[src/rtl/tl_ctrl_timed.sv]
// Two-road traffic-light controller with tick-timed phases, all-red clearance,
// night flash mode, and an optional pedestrian request (enabled by `define TL_PED_EN).
module tl_ctrl_timed #(
    parameter int CNT_W       = 8,
    parameter int GREEN_A     = 8,
    parameter int GREEN_B     = 6,
    parameter int YELLOW      = 2,
    parameter int ALL_RED     = 1,
    parameter int MIN_GREEN_A = 4,
    parameter int FLASH_HALF  = 2
) (
    input  logic       clk,
    input  logic       reset,
    input  logic       tick,
    input  logic       flash_req,
    input  logic       ped_req,
    output logic [5:0] TL,
    output logic       walk,
    output logic [2:0] phase
);

    typedef enum logic [2:0] {
        IDLE      = 3'd0,
        A_GREEN   = 3'd1,
        A_YELLOW  = 3'd2,
        ALL_RED_1 = 3'd3,
        B_GREEN   = 3'd4,
        B_YELLOW  = 3'd5,
        ALL_RED_2 = 3'd6,
        FLASH     = 3'd7
    } state_e;

    // A zero duration behaves as a single tick.
    localparam int GA_EFF = (GREEN_A     > 0) ? GREEN_A     : 1;
    localparam int GB_EFF = (GREEN_B     > 0) ? GREEN_B     : 1;
    localparam int YL_EFF = (YELLOW      > 0) ? YELLOW      : 1;
    localparam int AR_EFF = (ALL_RED     > 0) ? ALL_RED     : 1;
    localparam int MG_EFF = (MIN_GREEN_A > 0) ? MIN_GREEN_A : 1;
    localparam int FH_EFF = (FLASH_HALF  > 0) ? FLASH_HALF  : 1;

    localparam logic [CNT_W-1:0] GA_LAST = CNT_W'(GA_EFF - 1);
    localparam logic [CNT_W-1:0] GB_LAST = CNT_W'(GB_EFF - 1);
    localparam logic [CNT_W-1:0] YL_LAST = CNT_W'(YL_EFF - 1);
    localparam logic [CNT_W-1:0] AR_LAST = CNT_W'(AR_EFF - 1);
    localparam logic [CNT_W-1:0] MG_LAST = CNT_W'(MG_EFF - 1);
    localparam logic [CNT_W-1:0] FH_LAST = CNT_W'(FH_EFF - 1);

    function automatic logic [5:0] lamps(input state_e s, input logic flash_on);
        case (s)
            A_GREEN:   lamps = 6'b100001;
            A_YELLOW:  lamps = 6'b010001;
            ALL_RED_1: lamps = 6'b001001;
            B_GREEN:   lamps = 6'b001100;
            B_YELLOW:  lamps = 6'b001010;
            ALL_RED_2: lamps = 6'b001001;
            FLASH:     lamps = flash_on ? 6'b010010 : 6'b000000;
            default:   lamps = 6'b000000;
        endcase
    endfunction

    state_e           state_q, state_d;
    logic [CNT_W-1:0] cnt_q, cnt_d, last_c;
    logic             flash_q, flash_d;
    logic             done_c;
    logic             walk_q, walk_d;
    logic [5:0]       tl_q;
    logic [2:0]       phase_q;

`ifdef TL_PED_EN
    logic ped_q, ped_d, enter_b;
`endif

    always_comb begin
        case (state_q)
            A_GREEN:              last_c = GA_LAST;
            B_GREEN:              last_c = GB_LAST;
            A_YELLOW, B_YELLOW:   last_c = YL_LAST;
            ALL_RED_1, ALL_RED_2: last_c = AR_LAST;
            FLASH:                last_c = FH_LAST;
            default:              last_c = '0;
        endcase
    end

    // NOTE: every variable gets a default first so no path leaves it unassigned (no latch).
    always_comb begin
        state_d = state_q;
        cnt_d   = cnt_q;
        flash_d = flash_q;
        done_c  = (cnt_q == last_c);
`ifdef TL_PED_EN
        if (state_q == A_GREEN && ped_q && cnt_q >= MG_LAST) done_c = 1'b1;
`endif
        if (state_q == IDLE) begin
            state_d = A_GREEN;
            cnt_d   = '0;
        end else if (tick) begin
            if (!done_c) begin
                cnt_d = cnt_q + CNT_W'(1);
            end else begin
                cnt_d = '0;
                case (state_q)
                    A_GREEN:  state_d = A_YELLOW;
                    A_YELLOW: state_d = ALL_RED_1;
                    B_GREEN:  state_d = B_YELLOW;
                    B_YELLOW: state_d = ALL_RED_2;
                    // All-red ends are the only safe points to enter flash mode.
                    ALL_RED_1, ALL_RED_2: begin
                        if (flash_req) begin
                            state_d = FLASH;
                            flash_d = 1'b1;
                        end else begin
                            state_d = (state_q == ALL_RED_1) ? B_GREEN : A_GREEN;
                        end
                    end
                    FLASH: begin
                        if (!flash_q && !flash_req) state_d = ALL_RED_2;
                        else                        flash_d = !flash_q;
                    end
                    default: state_d = IDLE;
                endcase
            end
        end
    end

`ifdef TL_PED_EN
    // Walk is granted for a whole B_GREEN when a request was pending at its entry.
    always_comb begin
        enter_b = (state_d == B_GREEN) && (state_q != B_GREEN);
        ped_d   = ped_req || (ped_q && !enter_b);
        walk_d  = (state_d == B_GREEN) && (enter_b ? ped_q : walk_q);
    end
`else
    logic unused_ped;
    assign unused_ped = ped_req;
    assign walk_d     = 1'b0;
`endif

    // NOTE: reset is synchronous, so it only appears inside the clocked block, never in the sensitivity list.
    // NOTE: sequential state uses non-blocking assignments so all registers update together.
    always_ff @(posedge clk) begin
        if (!reset) begin
            state_q <= IDLE;
            cnt_q   <= '0;
            flash_q <= 1'b0;
            walk_q  <= 1'b0;
            tl_q    <= 6'b000000;
            phase_q <= 3'd0;
`ifdef TL_PED_EN
            ped_q   <= 1'b0;
`endif
        end else begin
            state_q <= state_d;
            cnt_q   <= cnt_d;
            flash_q <= flash_d;
            walk_q  <= walk_d;
            // Outputs are registered decodes of the next state, so they track state_q exactly.
            tl_q    <= lamps(state_d, flash_d);
            phase_q <= state_d;
`ifdef TL_PED_EN
            ped_q   <= ped_d;
`endif
        end
    end

    assign TL    = tl_q;
    assign walk  = walk_q;
    assign phase = phase_q;

endmodule

[config.mk]
export PLATFORM = asap7
export DESIGN_NAME = tl_ctrl_timed
export DESIGN_NICKNAME = d
export VERILOG_FILES = /design/src/rtl/tl_ctrl_timed.sv
export SDC_FILE = /design/constraint.sdc
export NUM_CORES = 1
export LEC_CHECK = 0
export BUFFER_PORTS_ARGS = -buffer_cell BUFx2_ASAP7_75t_R
export CORE_MARGIN = 1
export CORE_UTILIZATION = 45
export CORNER = WC
export DETAILED_ROUTE_END_ITERATION = 12
export GPL_TIMING_DRIVEN = 0
export PLACE_DENSITY = 0.78
export SETUP_SLACK_MARGIN = 20.0
export SKIP_LAST_GASP = 1
export SYNTH_ARGS = -nofsm -noshare
export SYNTH_HDL_FRONTEND = slang
export SYNTH_SLANG_ARGS = --single-unit
[constraint.sdc]
# times in ps, capacitances in fF
create_clock -name clk -period 973 [get_ports clk]
set_input_delay 145.95 -clock clk [delete_from_list [all_inputs] [get_ports clk]]
set_output_delay 145.95 -clock clk [all_outputs]
set_load 5 [all_outputs]
==> metrics, run 1 <==
outcome finished clean; I/O Buffers 12; Max-Cap Viols 0; first-pass GRT wire length between 300 and 400 um; DR DRC count 0; Yosys top cell by area DFFHQNx1; worst hold margin between 100 and 150 ps; skew final about 6.7 ps; diodes inserted 0; Crit. End Element flop; M4 routed WL roughly 14 um; GPL Wtd Cong roughly 0.47; Post-Layout Cell Count 165; Period minus WS final slightly below 500 ps; total core area roughly 30 um^2; vias per cell roughly 5.7; hpwl dp 165 um; M3 Routed Length roughly 100 um; Final Slew Violations 0; Clk Latency, worst-skew pair around 66 ps; CP required ~1000 ps; initial core utilization ~47%; worst setup path class flop to flop; WL/cell roughly 1.3 um; DRT iter0 DRCs 28; CP Data Arrival Time between 500 and 600 ps; syn avg cell area ~0.13 um^2; via count ~930; commonest register cell after synthesis DFFHQNx1; CTS root buf BUFx2; fraction of layout cells with a size suffix above 1 a little under two fifths; Setup Viol. Count Final 0; CTS H-tree depth 1; RSZ-0062 raised after global routing no; Post-Place Cells roughly 160; Yosys top cell area share approximately 37%; Synth async-reset ratio 0%; CP max FO 10; Die Wd 7.60 um; die height around 7.6 um; Post-Syn Area around 14 um^2; Std-Cell Rows 20; CP startpoint kind flop; synth warn 1; final hold vios 0; sequential cell area fraction in the yosys report a little under two fifths; r2r setup slk approximately 480 ps; Final #Nets 131; Yosys reg bits 18; post-CTS setup buffers 0; Longest Clk Path Bufs 2; worst slew pin tran a little over 70 ps; leakage 216 nW; Pre-antenna DRT Iters 3; CTS tree done; Hold-fix buffers, CTS 0; final antenna-violating net count 0; PostCTS Resize Cnt 0; Achievable Freq slightly above 2000 MHz; M2 Wirelength 79 um; Clock Sinks 18; filler cell count ~160; Pwr Density 2040 nW/um^2; GRT Util Overall under 10%; Final WS setup between 400 and 500 ps; Die ar. between 50 and 60 um^2; HP Class flop to flop; post-synth net total between 100 and 150; Total Power 0.0000336 W; Rel. slew slack just under 80%; Setup TNS Final 0 ps; pre-CTS setup slack 473 ps; Worst VDD drop 0.967 mV; Clock Pin Slew Worst Setup and Hold Paths ~49 ps; fin crit share roughly half; Area Growth Syn to Fin 16.9%; total CTS buffers 3; Unique masters post-synth 31; I/O pin cnt 15; Remaining Overflow, GRT 0; drt total wl between 200 and 250 um; vias in the first global route 908; Mapped Cells between 100 and 150; leading post-synthesis cells by cell area DFFHQNx1 (37%), AND3x1 (6.8%), OR3x1 (5.0%); largest net degree at the start of global routing 11
-- registers in the layout (all words and copies together) (netlist names) --
register  flops
cnt_q         8
TL            6
phase         3
flash_q       1
-- synth_stat cells, types with 2 or more instances --
| cell | instances |
|---|---|
| DFFHQNx1 | 18 |
| INVx1 | 13 |
| AND3x1 | 11 |
| OR3x1 | 8 |
| AND2x2 | 7 |
| OAI21x1 | 5 |
| AO21x1 | 4 |
| OA21x2 | 4 |
| BUFx6f | 3 |
| NAND2x1 | 3 |
| NOR2x1 | 3 |
| XOR2x2 | 3 |
| AO32x1 | 2 |
| AOI21x1 | 2 |
| BUFx3 | 2 |
| INVx2 | 2 |
| NAND3x1 | 2 |
| NOR2x2 | 2 |
| OA211x2 | 2 |
| OR4x1 | 2 |
-- layout make-up --
class | instances | area [um^2] | share of cell area, %
buffer | 6 | 0.685 | 4.16
tie | 1 | 0.0437 | 0.265
timing repair buffer | 12 | 0.875 | 5.31
tap | 40 | 1.17 | 7.08
multi-input combinational | 69 | 7.44 | 45.1
sequential | 18 | 5.25 | 31.9
inverter | 15 | 0.685 | 4.16
clock buffer | 4 | 0.335 | 2.04
-- worst paths after layout --
kind / depth (start not counted) / end / startpoint
min: 2 / cnt_q[5]$_SDFFE_PP0P_ / cnt_q[5]$_SDFFE_PP0P_
max: 8 / TL[1]$_SDFF_PN0_ / phase[0]$_SDFF_PN0_
min reg2reg: 2 / cnt_q[5]$_SDFFE_PP0P_ / cnt_q[5]$_SDFFE_PP0P_
max reg2reg: 8 / TL[1]$_SDFF_PN0_ / phase[0]$_SDFF_PN0_
-- worst max-delay path, stage by stage, from the launching register on --
cell	delay (ps)
DFFHQNx1	97
BUFx3	49
AND3x1	50
AO21x1	31
XOR2x2	53
OR4x1	71
AO32x1	62
OA211x2	63
BUFx6f	27
-- cell families after synthesis --
family	count (synthesis)	share of synthesized area, %
XOR/XNOR	5	5.79
buffers and inverters	21	9.72
AND/OR/NAND/NOR	42	28.7
AO/OA/AOI/OAI	22	18.2
flip-flops	18	37.2
other	1	0.310
-- power breakdown --
group          internal, W  switching (W)
logic           0.00000267     0.00000367
registers        0.0000177    0.000000295
clock network   0.00000393     0.00000516
total            0.0000243     0.00000913
-- through the flow --
stage / util [%] / instance area, um^2
finish: 54.9 / 16.5
global route: 54.9 / 16.5
CTS: 54.9 / 16.5
detailed placement: 53.7 / 16.1
global placement: 53.7 / 16.1
floorplan: - / 14.1
-- layer usage --
metal | track usage [%] | vias to the layer above | share of wire (%)
M7 | 0 | - | 0
M6 | 0 | 0 | 0
M5 | 3.28 | 0 | 6.8
M4 | 1.21 | 13 | 6.8
M3 | 9.07 | 44 | 48
M2 | 10.2 | 483 | 38
M1 | - | 393 | -
-- layout by cell type (no fill, tap or decap) --
master,Yosys,routed
AO221x2,1,1
BUFx4f,0,1
AND4x1,1,1
DFFHQNx1,18,18
OR2x2,1,1
AO32x1,2,2
AND3x2,1,1
NOR2x1,3,3
OR3x1,8,8
AND2x4,1,1
OA31x2,1,1
BUFx3,2,2
XOR2x2,3,3
NAND2x1,3,3
AO21x1,4,4
BUFx6f,3,3
INVx1,13,13
INVx2,2,2
BUFx2,1,16
TIELOx1,1,1
AOI22x1,1,1
OR4x1,2,2
XNOR2x2,1,1
AND3x1,11,11
OAI21x1,5,5
AND2x2,7,7
NOR2x2,2,2
AOI21x1,2,2
NAND3x1,2,2
OA211x2,2,2
OA21x2,4,4
XOR2x1,1,1
Note: power is estimated with default switching activity, not from simulation.
==> run 2, diff against run 1 <==
==> constraint.sdc (replaced) <==
# times in ps, capacitances in fF
create_clock -name clk -period 460 [get_ports clk]
set_input_delay 69 -clock clk [delete_from_list [all_inputs] [get_ports clk]]
set_output_delay 69 -clock clk [all_outputs]
set_load 5 [all_outputs]
==> run 2 against run 1 <==
The run now ends with negative setup slack unresolved. Clock skew rose by 1.5 ps. First-iteration DRC count shrank 11%. Die area unchanged. Clock power increased by 120%. Combinational power increased by 140%. Critical path type unchanged.
==> metrics, run 2 (synthesized netlist as in run 1, its figures left out) <==
design area between 15 and 20 um^2; RSZ-0062 raised after global routing yes; I/O Buffers 12; Psw 0.0000204 W; worst setup path class flop to flop; CP max FO 5; first-pass GRT wire length around 400 um; total CTS buffers 3; sequential share of power approximately half; total core area around 30 um^2; Worst VDD drop about 2.1 mV; failing checks negative setup slack; Rel. slew slack just under 80%; CTS tree done; filler cell count 162; Final #Nets ~140; commonest cells after routing, fill and taps aside BUFx2 (23), DFFHQNx1 (18), INVx1 (13); Final WS setup -22.1 ps; Longest Clk Path Bufs 2; CP required just over 500 ps; vias in the first global route between 900 and 1000; diodes inserted 0; fin crit share 105%; Crit. End Element flop; drt total wl between 200 and 250 um; switch share 27.8%; clock network power share 27.0%; CP Data Arrival Time ~540 ps; final hold vios 0; DRT iter0 DRCs 25; Pwr Density ~4200 nW/um^2; GPL Wtd Cong around 0.46; Remaining Overflow, GRT 0; M4 Use GR approximately 1.1%; Clock Pin Slew Worst Setup and Hold Paths between 50 and 60 ps; Std-Cell Rows 20; fraction of layout cells with a size suffix above 1 between 40% and 50%; via count around 1000; Setup Viol. Count Final 6; busiest layer in global routing M2; GR Util M2 between 10 and 15%; HP Class input pin to flop; Placed Area 16.1 um^2; Die ar. between 50 and 60 um^2; Largest register FFs 8; Die Wd about 7.6 um; skew final slightly above 8 ps; internal power 0.0000528 W; I/O pin cnt 15; die height roughly 7.6 um; Max-Cap Viols 0; leakage 235 nW; worst slew pin tran roughly 73 ps; GRT M3 Usage roughly a tenth; Area Growth Syn to Fin 22.7%; Pre-antenna DRT Iters 3; DR DRC count 0; GRT Util Overall under 10%; Combinational Power Share between 20% and 30%; largest net degree at the start of global routing 11; WL/cell between 1 and 1.5 um; Final Core Density about 58%; Achievable Freq about 2100 MHz; final antenna-violating net count 0; worst hold margin between 20 and 30 ps; Clk Latency, worst-skew pair slightly below 70 ps; Total Power approximately 0.000073 W; vias per cell about 5.9; Period minus WS final approximately 480 ps; commonest non-fill, non-tap cell in the layout BUFx2; hpwl dp 167 um; CTS H-tree depth 1; CTS root buf BUFx2; Clock Sinks 18; Final Slew Violations 0; outcome finished, violations left; initial core utilization around 47%; Biggest register cnt_q; CP startpoint kind flop
-- run 2: changes by cell type in the layout (fill, tap and decap cells not counted) --
cell    before  now
BUFx2       16   23
BUFx6f       3    4
BUFx3        2    4
-- run 2: final timing paths --
check / startpoint / endpoint / slack (ps) / cells past startpoint
worst min register to register: cnt_q[3]$_SDFFE_PP0P_ / cnt_q[3]$_SDFFE_PP0P_ / 103 / 2
worst min-delay path: reset / TL[2]$_SDFF_PN0_ / 29 / 2
worst max-delay path: phase[2]$_SDFF_PN0_ / TL[3]$_SDFF_PN0_ / -22 / 9
worst max register to register: phase[2]$_SDFF_PN0_ / TL[3]$_SDFF_PN0_ / -22 / 9
-- run 2: final cells by class --
class / instances / area (um^2) / area share (%)
Tie cell: 1 / 0.0437 / 0.253
Multi-Input combinational cell: 69 / 7.44 / 43.0
Buffer: 5 / 0.598 / 3.45
Clock buffer: 4 / 0.335 / 1.94
Inverter: 15 / 0.685 / 3.96
Sequential cell: 18 / 5.25 / 30.3
Timing Repair Buffer: 23 / 1.79 / 10.4
Tap cell: 40 / 1.17 / 6.74
-- run 2: critical path, stage by stage (launching register included) --
cell and delay, ps:
DFFHQNx1 89, BUFx6f 36, XOR2x1 44, AO21x1 36, AO221x2 66, OR3x1 48
AO32x1 51, BUFx6f 33, OAI21x1 18, AND3x2 43
-- run 2: through the flow --
stage	setup TNS [ps]	std cells	worst slack, ps
final	-76.7	175	-22.1
after global routing	-163	175	-32.6
after CTS	-46.4	174	-23.0
after detailed placement	-103	161	-32.3
after global placement	-88.6	161	-27.8
after floorplan	-25.8	109	-13.5
-- run 2: routing by layer --
| metal | wire length [um] | vias up |
|---|---|---|
| M1 | - | 413 |
| M2 | 85 | 555 |
| M3 | 118 | 44 |
| M4 | 13 | 15 |
| M5 | 16 | 0 |
| M6 | 0 | 0 |
| M7 | 0 | - |
-- run 2: power groups by stage --
stage	combinational (W)	clock (W)	sequential (W)
after floorplan	0.0000112	0	0.0000396
after global placement	0.0000134	0	0.0000396
after detailed placement	0.0000136	0	0.0000397
after CTS	0.0000151	0.0000198	0.0000380
after global routing	0.0000162	0.0000209	0.0000381
final	0.0000156	0.0000198	0.0000380
-- run 2: what timing repair did --
action / 4_1_cts / 5_1_grt
resized for setup: 1 / 1
pin swaps: 3 / 7
hold buffers: 0 / 0
endpoints found under the setup margin: 10 / 12
setup buffers: 10 / 1
==> run 3, diff against run 2 <==
--- a/config.mk
+++ b/config.mk
@@ -12,8 +12,10 @@
 export DETAILED_ROUTE_END_ITERATION = 12
 export GPL_TIMING_DRIVEN = 0
 export PLACE_DENSITY = 0.78
+export RECOVER_POWER = 25
 export SETUP_SLACK_MARGIN = 20.0
 export SKIP_LAST_GASP = 1
 export SYNTH_ARGS = -nofsm -noshare
 export SYNTH_HDL_FRONTEND = slang
 export SYNTH_SLANG_ARGS = --single-unit
+export TNS_END_PERCENT = 20
==> run 3 against run 2 <==
The flow still finishes with violations (negative setup slack). Maximum frequency fell by 0.61%. Power fell by 7.1%. Combinational power decreased by 6%. Highest routed layer unchanged.
==> metrics, run 3 (synthesized netlist as in run 1, its figures left out) <==
outcome finished, violations left; failing checks negative setup slack; total core area ~30 um^2; die height about 7.6 um; hpwl dp between 150 and 200 um; I/O Buffers 12; switch share between 20 and 30%; Remaining Overflow, GRT 0; diodes inserted 0; Die Wd 7.60 um; final antenna-violating net count 0; vias per cell ~5.9; Period minus WS final 485 ps; Pre-antenna DRT Iters 2; sequential share of power a little under three fifths; CTS root buf BUFx2; Final Slew Violations 0; Crit. End Element flop; GRT Util Overall a little under 5%; largest net degree at the start of global routing 11; Final Core Density between 50% and 60%; vias in the first global route between 900 and 1000; Combinational Power Share around 22%; Clock Sinks 18; Die ar. ~58 um^2; DR DRC count 0; CTS tree done; CP Data Arrival Time approximately 530 ps; filler cell count about 180; Std-Cell Rows 20; worst setup path class flop to flop; fraction of layout cells with a size suffix above 1 around 40%; commonest cells after routing, fill and taps aside BUFx2 (19), DFFHQNx1 (18), INVx1 (13); worst slew pin tran approximately 72 ps; busiest layer in global routing M2; skew final around 5.7 ps; Hold-fix buffers, CTS 0; Rel. slew slack between 70% and 80%; CP max FO 10; via count about 1000; internal power ~0.000049 W; Total Power slightly below 0.00007 W; total CTS buffers 3; Achievable Freq between 2000 and 2500 MHz; commonest non-fill, non-tap cell in the layout BUFx2; Post-Place Cells 161; CP startpoint kind flop; area of the multi-input gates around 7.4 um^2; Largest register FFs 8; leakage ~220 nW; Clk Latency, worst-skew pair approximately 65 ps; drt total wl between 200 and 250 um; Biggest register cnt_q; register area between 5 and 6 um^2; M4 Use GR less than 1%; Setup Viol. Count Final 5; Area Growth Syn to Fin 18.8%; Psw ~0.000019 W; Final WS setup -25.0 ps; Final #Nets about 140; Clock Pin Slew Worst Setup and Hold Paths between 40 and 50 ps; GRT M3 Usage roughly a tenth; initial core utilization between 40% and 50%; Longest Clk Path Bufs 2; clock network power share between 20% and 30%; fin crit share 105%; final hold vios 0; Pwr Density 4070 nW/um^2; Post-Layout Cell Count ~170; CTS H-tree depth 1; Worst VDD drop 2.27 mV; design area 16.8 um^2; GPL Wtd Cong between 0.4 and 0.5; Max-Cap Viols 0; RSZ-0062 raised after global routing yes; HP Class input pin to flop; DRT iter0 DRCs 14; first-pass GRT wire length ~380 um; GR Util M2 slightly above 10%; CP required around 500 ps; WL/cell 1.28 um; Placed Area around 16 um^2; I/O pin cnt 15
==> run 3: power groups by stage <==
stage           clock, W  combinational (W)  sequential [W]
2_1_floorplan          0          0.0000112       0.0000396
3_3_place_gp           0          0.0000134       0.0000396
3_5_place_dp           0          0.0000136       0.0000397
4_1_cts        0.0000157          0.0000147       0.0000381
5_1_grt        0.0000167          0.0000154       0.0000381
6_report       0.0000154          0.0000147       0.0000381
==> run 3: area by class of cell <==
class                           count  area share [%]
Tap cell                           40            6.96
Multi-Input combinational cell     69            44.4
Tie cell                            1           0.261
Buffer                              5            3.22
Sequential cell                    18            31.3
Inverter                           15            4.09
Clock buffer                        3            1.31
Timing Repair Buffer               18            8.44
==> run 3: routing by layer <==
layer | wire length (um) | part of all wire, %
M2 | 80 | 37
M5 | 13 | 6.0
M7 | 0 | 0
M4 | 12 | 5.5
M6 | 0 | 0
M3 | 111 | 51
==> run 3: repair_timing <==
item                                    in CTS  in global routing
hold endpoints to repair                     0                  0
pin swaps                                    8                  0
resized for setup                            0                  0
endpoints found under the setup margin       8                 11
setup buffers                                6                  0
==> run 3: final timing paths <==
| path | from | to | slack (ps) | cells past startpoint |
|---|---|---|---|---|
| min reg2reg | cnt_q[3]$_SDFFE_PP0P_ | cnt_q[3]$_SDFFE_PP0P_ | 103 | 2 |
| max | phase[0]$_SDFF_PN0_ | TL[3]$_SDFF_PN0_ | -25 | 9 |
| min | reset | TL[2]$_SDFF_PN0_ | 37 | 2 |
| max reg2reg | phase[0]$_SDFF_PN0_ | TL[3]$_SDFF_PN0_ | -25 | 9 |
==> run 3: through the flow <==
stage,hold slack [ps],worst slack [ps],setup TNS [ps]
finish,36.8,-25.0,-83.4
global route,33.7,-36.0,-140
CTS,35.1,-23.5,-75.2
detailed placement,102,-31.9,-105
global placement,102,-29.1,-94.6
floorplan,71.9,-13.5,-29.1
==> run 3: critical path, cell delays in order, from the launching register on <==
cell and delay, ps:
DFFHQNx1 88, BUFx3 45, AND3x1 50, AO21x1 32, XOR2x2 54, OR3x1 48
AO32x1 46, BUFx3 38, OAI21x1 22, AND3x2 43
